## src/rtl/riscv_pkg.sv

```systemverilog
// Shared RISC-V pipeline definitions: NOP encoding, fetch FSM states and PC step.
package riscv_pkg;

    localparam logic [31:0] NOP_INSTR = 32'h0000_0013;
    localparam int unsigned PC_INCR   = 4;

    typedef enum logic {
        RUN  = 1'b0,
        HOLD = 1'b1
    } fetch_state_t;

endpackage

```

## src/rtl/fetch_hold_buf.sv

```systemverilog
// One-entry buffer for an instruction response that arrives while decode is stalled.
// Owns the RUN/HOLD FSM; full is asserted in HOLD.
module fetch_hold_buf
    import riscv_pkg::*;
#(
    parameter int unsigned XLEN = 32
) (
    input  logic            clk,
    input  logic            reset,
    input  logic            capture,
    input  logic            drain,
    input  logic            clear,
    input  logic [XLEN-1:0] cap_pc,
    input  logic [XLEN-1:0] cap_instr,
    output logic            full,
    output logic [XLEN-1:0] hold_pc,
    output logic [XLEN-1:0] hold_instr
);

    fetch_state_t state;

    always_ff @(posedge clk) begin
        if (reset || clear) begin
            state      <= RUN;
            hold_pc    <= '0;
            hold_instr <= XLEN'(NOP_INSTR);
        end else begin
            case (state)
                RUN: begin
                    if (capture) begin
                        hold_pc    <= cap_pc;
                        hold_instr <= cap_instr;
                        state      <= HOLD;
                    end
                end
                HOLD: begin
                    if (drain) begin
                        state <= RUN;
                    end
                end
                default: state <= RUN;
            endcase
        end
    end

    assign full = (state == HOLD);

endmodule

```

## src/rtl/fetch_stage.sv

```systemverilog
// Instruction fetch + IF/ID register against a 1-cycle-latency instruction memory.
// Optional perf counters are enabled by defining FETCH_PERF_EN.
module fetch_stage
    import riscv_pkg::*;
#(
    parameter logic [31:0] RESET_PC = 32'h0000_0000,
    parameter int unsigned XLEN     = 32
) (
    input  logic            clk,
    input  logic            reset,
    input  logic            PCWrite,
    input  logic            IF_ID_Write,
    input  logic            redirect,
    input  logic [XLEN-1:0] redirect_pc,
    output logic            imem_en,
    output logic [XLEN-1:0] imem_addr,
    input  logic [XLEN-1:0] imem_rdata,
    output logic [XLEN-1:0] IF_ID_pc,
    output logic [XLEN-1:0] IF_ID_instr,
    output logic            IF_ID_valid
`ifdef FETCH_PERF_EN
    ,
    output logic [31:0]     perf_stall_cnt,
    output logic [31:0]     perf_flush_cnt
`endif
);

    logic [XLEN-1:0] fetch_pc;
    logic [XLEN-1:0] resp_pc;
    logic            resp_valid;
    logic            advance;

    logic            hold_full;
    logic [XLEN-1:0] hold_pc;
    logic [XLEN-1:0] hold_instr;
    logic            hold_capture;
    logic            hold_drain;

    logic [XLEN-1:0] src_pc;
    logic [XLEN-1:0] src_instr;
    logic            src_valid;

    // Any disagreement between the two stall controls is treated as a stall.
    assign advance = PCWrite && IF_ID_Write;

    assign imem_en   = !reset;
    assign imem_addr = fetch_pc;

    always_comb begin
        src_pc    = resp_pc;
        src_instr = resp_valid ? imem_rdata : XLEN'(NOP_INSTR);
        src_valid = resp_valid;
        if (hold_full) begin
            src_pc    = hold_pc;
            src_instr = hold_instr;
            src_valid = 1'b1;
        end
    end

    assign hold_capture = !redirect && !advance && !hold_full && resp_valid;
    assign hold_drain   = !redirect && advance && hold_full;

    fetch_hold_buf #(
        .XLEN (XLEN)
    ) u_hold_buf (
        .clk        (clk),
        .reset      (reset),
        .capture    (hold_capture),
        .drain      (hold_drain),
        .clear      (redirect),
        .cap_pc     (resp_pc),
        .cap_instr  (imem_rdata),
        .full       (hold_full),
        .hold_pc    (hold_pc),
        .hold_instr (hold_instr)
    );

    always_ff @(posedge clk) begin
        if (reset) begin
            fetch_pc    <= XLEN'(RESET_PC);
            resp_pc     <= XLEN'(RESET_PC);
            resp_valid  <= 1'b0;
            IF_ID_pc    <= '0;
            IF_ID_instr <= XLEN'(NOP_INSTR);
            IF_ID_valid <= 1'b0;
        end else if (redirect) begin
            fetch_pc    <= {redirect_pc[XLEN-1:2], 2'b00};
            resp_valid  <= 1'b0;
            IF_ID_instr <= XLEN'(NOP_INSTR);
            IF_ID_valid <= 1'b0;
        end else begin
            // The response tracker follows the memory even while stalled.
            resp_pc    <= fetch_pc;
            resp_valid <= 1'b1;
            if (advance) begin
                fetch_pc    <= fetch_pc + XLEN'(PC_INCR);
                IF_ID_pc    <= src_pc;
                IF_ID_instr <= src_instr;
                IF_ID_valid <= src_valid;
            end
        end
    end

`ifdef FETCH_PERF_EN
    always_ff @(posedge clk) begin
        if (reset) begin
            perf_stall_cnt <= '0;
            perf_flush_cnt <= '0;
        end else if (redirect) begin
            if (perf_flush_cnt != '1) begin
                perf_flush_cnt <= perf_flush_cnt + 32'd1;
            end
        end else if (!advance) begin
            if (perf_stall_cnt != '1) begin
                perf_stall_cnt <= perf_stall_cnt + 32'd1;
            end
        end
    end
`endif

endmodule
```

## config.mk

```make
export PLATFORM = asap7
export DESIGN_NAME = fetch_stage
export DESIGN_NICKNAME = d
export VERILOG_FILES = /design/src/rtl/riscv_pkg.sv /design/src/rtl/fetch_hold_buf.sv /design/src/rtl/fetch_stage.sv
export SDC_FILE = /design/constraint.sdc
export NUM_CORES = 1
export LEC_CHECK = 0
export BUFFER_PORTS_ARGS = -buffer_cell BUFx4_ASAP7_75t_R
export CORE_MARGIN = 1.5
export CORE_UTILIZATION = 27
export CORNER = TC
export DETAILED_ROUTE_END_ITERATION = 16
export PLACE_DENSITY = 0.49
export SLEW_MARGIN = 0
export SYNTH_ARGS = -nofsm -noshare
export SYNTH_HDL_FRONTEND = slang
export SYNTH_HIERARCHICAL = 1
export SYNTH_MINIMUM_KEEP_SIZE = 0
export SYNTH_SLANG_ARGS = --single-unit
```

## constraint.sdc

```tcl
# times in ps, capacitances in fF
create_clock -name clk -period 710 [get_ports clk]
set_clock_uncertainty 20 [all_clocks]
set_input_delay 35.5 -clock clk [delete_from_list [all_inputs] [get_ports clk]]
set_output_delay 35.5 -clock clk [all_outputs]
set_load 1 [all_outputs]
```

# Word level (Yosys, flattened, before mapping)
# Index checks and enable logic that the tools add are counted.
# totals
out_inout_bits,98
romBits,0
word_cells,38
latchBits,0
reg_bits,195
inputBits,69
memories,0
ram_bits,0
# op_classes
eq_ne,0
reduce_logical,15
muxes,10
div_mod_pow,0
n_mul,0
n_lt_le_gt_ge,0
addsub,1
bitwise_logic,2
shift,0
# op_table
operator,count
$mux W32,5
$add A32 B3 Y32 const B,1
$logic_and A1 B1 Y1,6
$logic_not A1 Y1,4
$mux W1,4
$reduce_and A2 Y1,2
$not A1 Y1,2
$pmux W1 S2,1
$reduce_bool A2 Y1,1
$reduce_or A2 Y1,1
$logic_or A1 B1 Y1,1

# Depth between registers and ports, before layout
# Gate-level depths: netlist of run 1.
# logic_depth
word_depth,7
ltp_mapped,10
ltp_nobuf,6

# Cells and area by module
# Netlist of run 1, hierarchy kept.
# modules_own_cells
mod,seq_area_each_um2,area_per_inst_um2,cells_per_inst,instances
fetch_stage,36.742,91.941,727,1
fetch_hold_buf,18.954,38.287,286,1

# Worst setup path before layout of run 1
# OpenSTA, ideal clock, no wires.
# synth_timing
kind,reg2reg
start,register u_hold_buf.state (netlist: u_hold_buf/full)
end,register u_hold_buf.hold_instr[10]
path_stages_with_launch,11
setup_time_ps,20.1
required_ps,669.9
n_path_buf,4
setup_slack_ps,384.3
arrival_ps,285.6
period_less_slack_ps,325.7
path_cell_list,DFFHQNx1 -> INVx1 -> BUFx2 -> NOR2x1 -> BUFx2 -> AND3x1 -> NAND2x2 -> BUFx12f -> BUFx12f -> NAND2x1 -> OA211x2
# synth_via
elab_chain_len,4
elab_cells_between_ends,5
classes_between,1 x bitwise; 4 x reduce/logical
# synth_rtl
element,line_no,source
start: declaration,fetch_hold_buf.sv:20,fetch_state_t state;
start signal: assignment,fetch_hold_buf.sv:24,state <= RUN;
start signal: assignment,fetch_hold_buf.sv:33,state <= HOLD;
start signal: assignment,fetch_hold_buf.sv:38,state <= RUN;
$logic_not A1 Y1,fetch_stage.sv:60,assign hold_capture = !redirect && !advance && !hold_full && resp_valid;
$logic_and A1 B1 Y1 (2 in a row),fetch_stage.sv:60,
net hold_capture,fetch_stage.sv:36,logic hold_capture;
$reduce_and A2 Y1 (no source line),-,
end signal: assignment,fetch_hold_buf.sv:26,hold_instr <= XLEN'(NOP_INSTR);
end signal: assignment,fetch_hold_buf.sv:32,hold_instr <= cap_instr;
end: declaration,fetch_hold_buf.sv:17,output logic [XLEN-1:0] hold_instr
# The timed path passes the listed nets, and every way through them passes these cells.
# A chain may end at the register's enable or synchronous reset.

# Final worst setup path of run 1
# layout_timing
start,register u_hold_buf.state (netlist: u_hold_buf/full)
end,register u_hold_buf.hold_instr[24]
# The elaborated chain is that of the path after synthesis.

==> out/metrics.csv, run 1 <==
stage,metric,value,unit
setup_path,Setup CP Type,reg2reg,
route,DR iter-0 viols,207,
finish,Finished Cell Area,162.5,um2
cts,clock sinks,191,
sta,# setup viols final,0,
pwr,Final Power,827.9,uW
floorplanning,die area,623.1,um2
synth,Syn. warnings,33,
cts,H-tree levels,4,
grt,gr usage total,6.548,%
floorplanning,IO Count,167,
floorplanning,FP Rows,80,
route,ANT nets after route,0,
cts,CTS resizes,0,
sta,Max Freq,2577,MHz
placed_design,Placer Congestion,0.5208,
synth,synth top area cells,"DFFHQNx1 (43%), OA211x2 (13%), NAND2x1 (8.6%), INVx1 (6.8%), AOI211x1 (4.3%)",
route,WL final,3390,um
placed_design,DP HPWL,2200,um
synth,post-synth top area share,42.77,%
synth,"top cells by count, synth","INVx1 (202), DFFHQNx1 (191), OA211x2 (147)",
pwr,worst vdd rail ir drop,0.002666,V
synth,"count leader, synth",INVx1,
finish,share of cells above drive strength 1,42.61,%
sta,Tightest Pin Transition,216.1,ps
placed_design,Area after DPL,145.1,um2
route,DR DRC count,0,
floorplanning,initial core utilization,27.50,%
sta,min Tclk post-route,388.0,ps
placed_design,IO buf count,162,
sta,RSZ-0062 raised after global routing,no,
setup_path,Crit Path Max Fanout,65,
cts,"Clk Latency, worst-skew pair",80,ps
grt,total grt overflow,0,
synth,Post-synth top flop,DFFHQNx1,
synth,Mapped Cells,1013,
cts,CTS tree,done,
sta,Hold Fails Final Rpt,0,
synth,"Distinct cells, synth",35,
setup_path,worst path required time,763,ps
route,Pre-Repair DR Iteration Count,5,
finish,Layout Nets,1307,
cts,Post-CTS Setup Bufs,0,
floorplanning,Die Span X,24.96,um
pwr,Pleak,152.8,nW
route,drt wl/cell,2.403,um
outcome,status,"complete, no violations",
finish,diode count,0,
synth,Synth Register Bits,191,
synth,synthesized area,130.2,um2
sta,max_slew headroom,32.48,%
setup_path,CP Capture Type,flop,
route,vias post-DR,9687,
cts,CTS Root Cell,BUFx8,
cts,TritonCTS buffer count,17,
cts,clock-pin slew on the worst setup and hold paths,15,ps
min_path,Worst Hold Class,in2reg,
sta,final worst slack,322.0,ps
placed_design,DP Worst Slack,237.4,ps
finish,Area Overhead vs Synth,24.74,%
route,vias per inst,6.865,
cts,Bufs on Longest Clock Path,2,
pwr,Pwr Density,5096,nW/um2
grt,vias in the first global route,8932,
grt,largest net degree at the start of global routing,66,
synth,Synth async-reset ratio,0,%
floorplanning,Core ar.,473.6,um2
synth,Mapped Avg Cell Area,0.1286,um2
setup_path,Startpoint Class,flop,
job,max_cap viols,0,
floorplanning,Die Ht,24.96,um
synth,Yosys top cell by area,DFFHQNx1,
grt,global-route wire length before repair,5086,um
sta,Fin Setup TNS,0,ps
setup_path,crit path DAT,441,ps
sta,Final Max Tran Viols,0,
synth,sequential-to-total area share from yosys stat,42.77,%
sta,fin crit share,54.65,%
power breakdown:
part | internal, mW | switching, mW
clock | 0.240 | 0.145
sequential | 0.335 | 0.0111
combinational | 0.0528 | 0.0432
total | 0.628 | 0.199
path summary, 6_finish.rpt:
kind	from	end	slack, ps	cells past startpoint
max	u_hold_buf/full	u_hold_buf/hold_instr[24]	322	7
min	redirect_pc[11]	imem_addr[11]	5	5
max reg2reg	u_hold_buf/full	u_hold_buf/hold_instr[24]	322	7
min reg2reg	IF_ID_pc[17]	IF_ID_pc[17]	38	1
per-layer routing:
layer | up-vias | track usage (%) | wire length (um)
M4 | 134 | 1.811 | 202
M5 | 0 | 2.247 | 144
M6 | 0 | 0 | 0
M2 | 5304 | 16.18 | 1547
M1 | 3837 | - | -
M3 | 412 | 11.96 | 1495
M7 | - | 0 | 0
state kept, by name, summed over array words and instances (netlist names):
register and flops:
IF_ID_instr 32, IF_ID_pc 32, u_hold_buf/hold_instr 32, u_hold_buf/hold_pc 32
imem_addr 30, resp_pc 30, IF_ID_valid 1, resp_valid 1
u_hold_buf/full 1
logic make-up after synthesis:
kind of cell	count (synthesis)	synth area share (%)
AO/OA/AOI/OAI	286	26.95
XOR/XNOR	9	1.120
buffers and inverters	286	12.56
flip-flops	191	42.77
other	1	0.03359
AND/OR/NAND/NOR	240	16.57
layout make-up:
cell class	instances	area (um2)
Fill cell	2303	311.1
Multi-Input combinational cell	535	58.13
Sequential cell	191	55.70
Timing Repair Buffer	287	25.97
Inverter	202	8.865
Clock buffer	24	7.684
Tap cell	160	4.666
Clock inverter	8	1.268
Tie cell	4	0.1750
per-stage QoR:
| step | hold slack (ps) | std cells | util (%) |
|---|---|---|---|
| 2_1_floorplan | 22.21 | 1016 | - |
| 3_3_place_gp | 38.52 | 1264 | 30.64 |
| 3_5_place_dp | 38.12 | 1264 | 30.64 |
| 4_1_cts | 1.715 | 1411 | 34.30 |
| 5_1_grt | 2.377 | 1411 | 34.30 |
| 6_report | 5.234 | 1411 | 34.30 |
worst max-delay path, cell delays in order, from the launching register on:
cell,delay [ps]
DFFHQNx1,68
INVx3,57
NOR2x1,27
AND3x1,28
NAND2x2,43
BUFx10,53
NAND2x1,15
OA211x2,38
placed cells by master, fill, tap and decap left out, drive strengths merged, types with 6 or more instances in the layout:
master,n
AND2,31
AND3,9
AO21,43
AO221,32
AO32,13
AOI211,32
BUF,311
DFFHQN,191
INV,208
NAND2,129
NOR2,23
OA21,6
OA211,147
OAI21,7
OR2,14
OR3,14
OR4,12
OR5,7
XNOR2,9
timing repair:
item                       4_1_cts  5_1_grt
hold endpoints to repair        95        0
setup endpoints to repair        0        0
hold buffers                   115        0
No activity file was read; power rests on OpenSTA's default activity.
==> run 2, diff against run 1 <==
- ABC_AREA: unset -> 1
- clock period: 710 -> 400 ps (I/O delays scaled with it)
==> out/metrics.csv, run 2 <==
stage,metric,value,unit,change
outcome,status,"complete, no violations",,
cts,H-tree levels,4,,unchanged
synth,sequential-to-total area share from yosys stat,37.58,%,-5.2 points
setup_path,CP Capture Type,flop,,
route,Pre-Repair DR Iteration Count,4,,-1
job,max_cap viols,0,,unchanged
floorplanning,die area,698.4,um2,+12%
sta,# setup viols final,0,,unchanged
cts,CTS Root Cell,BUFx8,,
route,ANT nets after route,0,,unchanged
setup_path,Setup CP Type,reg2reg,,
pwr,Pwr Density,8043,nW/um2,+58%
min_path,worst hold start,redirect,,
synth,Synth async-reset ratio,0,%,unchanged
grt,total grt overflow,0,,unchanged
grt,global-route wire length before repair,5627,um,+11%
cts,clock sinks,191,,unchanged
sta,max_slew headroom,48.01,%,+16 points
grt,M2 GRT Util,14.58,%,-1.6 points
grt,Top Usage Layer GRT,M2,,
sta,fin crit share,83.32,%,+29 points
floorplanning,Die Span X,26.43,um,+5.9%
cts,"Clk Latency, worst-skew pair",84,ps,+4 ps
synth,Yosys top cell by area,DFFHQNx1,,
synth,Post-synth top flop,DFFHQNx1,,
floorplanning,initial core utilization,27.30,%,-0.20 points
synth,post-synth top area share,37.58,%,-5.2 points
synth,"Distinct cells, synth",29,,-17%
grt,largest net degree at the start of global routing,96,,+45%
placed_design,Placer Congestion,0.5339,,+2.5%
synth,"count leader, synth",INVx1,,
route,WL final,3676,um,+8.4%
synth,Mapped Cells,1200,,+18%
finish,diode count,0,,unchanged
sta,min Tclk post-route,333.3,ps,-54.72 ps
placed_design,Area after DPL,164.2,um2,+13%
cts,CTS resizes,0,,unchanged
cts,clock-pin slew on the worst setup and hold paths,15,ps,about the same
grt,vias in the first global route,10373,,+16%
finish,Layout Nets,1649,,+26%
setup_path,cells along the critical path,NOR2x1 -> AND3x1 -> NAND2x2 -> BUFx3 -> OAI21x1 -> BUFx2 -> NOR2x2 -> BUFx2,,
sta,RSZ-0062 raised after global routing,no,,
grt,M3 Use GR,12.62,%,+0.66 points
cts,Bufs on Longest Clock Path,2,,unchanged
synth,"top cells by count, synth","INVx1 (222), DFFHQNx1 (191), AO21x1 (120)",,
sta,Final Max Tran Viols,0,,unchanged
placed_design,IO buf count,162,,unchanged
placed_design,DP HPWL,2479,um,+13%
grt,gr usage total,6.429,%,-0.12 points
route,DR DRC count,0,,unchanged
grt,GR Util M4,2.843,%,+1.0 points
min_path,hold path cells,4,,-1
finish,post-layout util,35.19,%,+0.89 points
finish,Area Overhead vs Synth,28.92,%,
setup_path,Worst R2R Setup Slack,67,ps,-255 ps
min_path,Worst Hold Class,in2reg,,
sta,Tightest Pin Transition,166.4,ps,-49.71 ps
cts,CTS tree,done,,
setup_path,Setup crit start,resp_valid,,
cts,TritonCTS buffer count,17,,unchanged
floorplanning,IO Count,167,,unchanged
sta,Max Freq,3000,MHz,+16%
sta,Fin Setup TNS,0,ps,unchanged
finish,Finished Cell Area,191.1,um2,+18%
setup_path,crit path DAT,380,ps,-60 ps
floorplanning,Die Ht,26.43,um,+5.9%
synth,synthesized area,148.2,um2,+14%
setup_path,worst path required time,447,ps,-316 ps
synth,Mapped Avg Cell Area,0.1235,um2,-3.9%
setup_path,RR Endpoint,u_hold_buf/hold_instr[8],,
setup_path,Crit Path Max Fanout,18,,-72%
route,drt wl/cell,2.084,um,-13%
sta,Hold Fails Final Rpt,0,,unchanged
synth,Syn. warnings,33,,unchanged
route,DR iter-0 viols,192,,-7.2%
finish,"commonest non-fill, non-tap cell in the layout",BUFx2,,
setup_path,reg2reg start,resp_valid,,
setup_path,Crit path largest cell delay,70,ps,+2 ps
floorplanning,FP Rows,86,,+7.5%
route,vias per inst,6.195,,-9.8%
floorplanning,Core ar.,542.9,um2,+15%
setup_path,Startpoint Class,flop,,
setup_path,Crit-path slowest cell,DFFHQNx1,,
pwr,Pleak,181.4,nW,+19%
synth,synth top area cells,"DFFHQNx1 (38%), OAI21x1 (7.3%), AO21x1 (7.1%), INVx1 (6.6%), NOR2x2 (6.2%)",,
finish,most frequent cells in the layout,"BUFx2 (255), INVx1 (219), DFFHQNx1 (191)",,
setup_path,"most used cell, CP",BUFx2,,
synth,Synth Register Bits,191,,unchanged
route,vias post-DR,10928,,+13%
min_path,WHS Endpoint,resp_pc[5],,
setup_path,Reg2Reg Depth,8,,+1
pwr,worst vdd rail ir drop,0.002705,V,+1.5%
finish,share of cells above drive strength 1,47.74,%,+5.1 points
==> run 2: logic make-up (layout without fill, tap and decap cells) <==
group	after synthesis	in the layout	synth area share (%)
buffers and inverters	304	693	12.14
flip-flops	191	191	37.58
XOR/XNOR	9	9	0.9739
AND/OR/NAND/NOR	311	311	22.00
AO/OA/AOI/OAI	384	384	27.28
other	1	4	0.02951
==> run 2: what timing repair did <==
item / CTS / global route
hold endpoints to repair: 107 / 1
hold buffers: 253 / 1
setup buffers: 0 / 0
==> run 2: through the flow <==
stage                     hold WS, ps  cells  total power [mW]  worst slack, ps
after global placement          34.45   1479            0.8620            53.64
after detailed placement        34.69   1479            0.8629            53.57
after floorplan                 7.959   1203            0.8021            53.82
final                           7.953   1764             1.537            66.71
after CTS                       1.226   1763             1.548            71.68
after global routing            3.730   1764             1.581            54.73
==> run 2: critical path: cells and delay by family, from the launching register on <==
| kind | cells | cell delay (ps) |
|---|---|---|
| and+or+nand+nor | 4 | 106 |
| buffers and inverters | 3 | 98 |
| AOI/OAI and AO/OA | 1 | 16 |
| DFF | 1 | 70 |
==> run 2: metal layers <==
| layer | wire, um | share of wire (%) | vias to the layer above |
|---|---|---|---|
| M7 | 0 | 0 | - |
| M6 | 0 | 0 | 0 |
| M5 | 73 | 2.0 | 0 |
| M4 | 289 | 7.9 | 92 |
| M3 | 1724 | 47 | 425 |
| M2 | 1589 | 43 | 5880 |
| M1 | - | - | 4531 |
==> run 2: final cells by class <==
cell class	instances	area, um2
multi-input cells	704	74.47
repair buffers	436	37.32
inverters	226	10.00
fillers	2627	351.9
tie cells	4	0.1750
clock inverters	6	1.050
flip-flops and latches	191	55.70
well taps	172	5.016
clock buffers	25	7.334
==> run 2: how the worst max path moves through the flow <==
| stage | end | slack [ps] | depth (start not counted) |
|---|---|---|---|
| 6_report | u_hold_buf/hold_instr[8] | 67 | 8 |
| 5_1_grt | u_hold_buf/hold_instr[8] | 55 | 8 |
| 4_1_cts | u_hold_buf/hold_instr[31] | 72 | 8 |
| 3_5_place_dp | imem_addr[8] | 54 | 8 |
| 3_3_place_gp | imem_addr[8] | 54 | 8 |
| 2_1_floorplan | u_hold_buf/hold_pc[10] | 54 | 12 |
==> run 2: power by group <==
group,switching [mW],internal (mW)
Clock,0.250,0.399
Combinational,0.127,0.142
Sequential,0.0201,0.599
Total,0.397,1.14
==> run 3, diff against run 2 <==
- ABC_AREA: 1 -> 0
- clock period: 400 -> 320 ps (I/O delays scaled with it)
==> out/metrics.csv, run 3 (synthesis gave the netlist of run 1 again) <==
stage,metric,value,unit,change
outcome,status,"finished, violations left",,
outcome,violated checks,setup timing,,
sta,hold slack,0.6864,ps,-7.266 ps
grt,largest net degree at the start of global routing,97,,+1.0%
floorplanning,die area,623.1,um2,-11%
floorplanning,Die Span X,24.96,um,-5.6%
sta,Fin Setup TNS,-22.41,ps,-22.41 ps
finish,Finished Cell Area,172.3,um2,-9.8%
cts,Bufs on Longest Clock Path,2,,unchanged
sta,Tightest Pin Transition,167.6,ps,+1.278 ps
pwr,Pwr Density,10510,nW/um2,+31%
pwr,Final Power,1.811,mW,+18%
finish,Area Overhead vs Synth,32.29,%,
grt,Top Usage Layer GRT,M2,,
min_path,Worst Hold Class,in2reg,,
route,Pre-Repair DR Iteration Count,4,,unchanged
route,DR DRC count,0,,unchanged
setup_path,Setup CP Type,reg2reg,,
route,ANT nets after route,0,,unchanged
cts,clock sinks,191,,unchanged
finish,"commonest non-fill, non-tap cell in the layout",BUFx2,,
placed_design,Area after DPL,148.1,um2,-9.8%
placed_design,Placer Congestion,0.5240,,-1.9%
sta,Hold Fails Final Rpt,0,,unchanged
grt,gr usage total,6.536,%,+0.11 points
grt,total grt overflow,0,,unchanged
pwr,Pleak,166.9,nW,-8.0%
placed_design,DP Worst Slack,-6.201,ps,-59.77 ps
sta,min Tclk post-route,326.9,ps,-6.424 ps
grt,vias in the first global route,9398,,-9.4%
floorplanning,initial core utilization,27.50,%,+0.20 points
floorplanning,Die Ht,24.96,um,-5.6%
placed_design,DP HPWL,2283,um,-7.9%
finish,Fillers,2354,,-10%
finish,post-layout util,36.38,%,+1.2 points
cts,CTS Root Cell,BUFx8,,
setup_path,Startpoint Class,flop,,
route,vias per inst,6.576,,+6.2%
cts,"Clk Latency, worst-skew pair",86,ps,+2 ps
sta,fin crit share,102.1,%,+19 points
job,max_cap viols,0,,unchanged
sta,max_slew headroom,47.61,%,-0.40 points
pwr,worst vdd rail ir drop,0.005939,V,+120%
setup_path,crit path DAT,369,ps,-12 ps
cts,CTS tree,done,,
sta,Final Max Tran Viols,0,,unchanged
placed_design,IO buf count,162,,unchanged
finish,diode count,0,,unchanged
finish,Layout Nets,1432,,-13%
sta,# setup viols final,5,,+5
floorplanning,FP Rows,80,,-7.0%
sta,final worst slack,-6.862,ps,-73.58 ps
grt,M2 GRT Util,15.84,%,+1.3 points
finish,share of cells above drive strength 1,47.97,%,+0.23 points
finish,Multi-input gate area,58.25,um2,-22%
finish,Non-Filler Instances,1536,,-13%
cts,TritonCTS buffer count,17,,unchanged
setup_path,worst path required time,362,ps,-85 ps
setup_path,CP Capture Type,flop,,
finish,FF+latch area,55.70,um2,unchanged
route,vias post-DR,10101,,-7.6%
placed_design,placed instance count,1293,,-13%
finish,most frequent cells in the layout,"BUFx2 (207), INVx1 (201), DFFHQNx1 (191)",,
grt,M3 Use GR,12.13,%,-0.49 points
cts,H-tree levels,4,,unchanged
sta,RSZ-0062 raised after global routing,yes,,
route,DR iter-0 viols,226,,+18%
grt,GR Util M4,2.035,%,-0.81 points
setup_path,Crit Path Max Fanout,6,,-12
floorplanning,IO Count,167,,unchanged
sta,Max Freq,3059,MHz,+2.0%
grt,global-route wire length before repair,5115,um,-9.1%
route,WL final,3405,um,-7.4%
cts,clock-pin slew on the worst setup and hold paths,15,ps,about the same
route,drt wl/cell,2.217,um,+6.4%
floorplanning,Core ar.,473.6,um2,-13%
[run 3: changes by cell type in the layout (fill, tap and decap cells not counted), sizes merged, moves of 29 or more]
cell,change
AND2,-42
AO221,+29
AO21,-77
NOR2,-135
AOI211,+32
OAI21,-86
OA21,-76
OA211,+99
NAND2,+77
[run 3: worst max-delay path: stages, from the launching register on]
cell and delay, ps:
DFFHQNx1 52, OR5x2 69, OR4x2 58, BUFx3 25
OR3x1 35, XNOR2x1 25, AOI211x1 16
[run 3: layout make-up]
cell class                 instances  share of cell area [%]
clock buffer                      23                   4.071
clock inverter                     9                  0.9140
inverter                         202                   5.146
multi-input combinational        535                   33.81
sequential                       191                   32.33
tap                              160                   2.708
tie                                4                  0.1016
timing repair buffer             412                   20.92
[run 3: metal layers]
metal	wire, um	up-vias	share of wire, %
M1	-	4086	-
M2	1509	5433	44
M3	1531	449	45
M4	222	133	6.5
M5	142	0	4.2
M6	0	0	0
M7	0	-	0
[run 3: report_power, final]
group          total (mW)  leakage [nW]  switching (mW)  internal [mW]
sequential          0.763          42.4          0.0191          0.744
combinational       0.244           112           0.107          0.137
clock               0.803          12.3           0.317          0.487
[run 3: path summary, 6_finish.rpt]
| path | from | endpoint | slack (ps) | cells past startpoint |
|---|---|---|---|---|
| min | reset | IF_ID_pc[5] | 0.7 | 4 |
| max | imem_addr[6] | imem_addr[16] | -7 | 6 |
| min reg2reg | IF_ID_pc[21] | IF_ID_pc[21] | 38 | 1 |
| max reg2reg | imem_addr[6] | imem_addr[16] | -7 | 6 |
[run 3: what timing repair did]
action | CTS | global route
hold buffers | 176 | 29
setup buffers | 4 | 1
endpoints found under the setup margin | 7 | 25
cloned | 1 | 0
pin swaps | 6 | 5
hold endpoints to repair | 99 | 26
resized for setup | 0 | 3
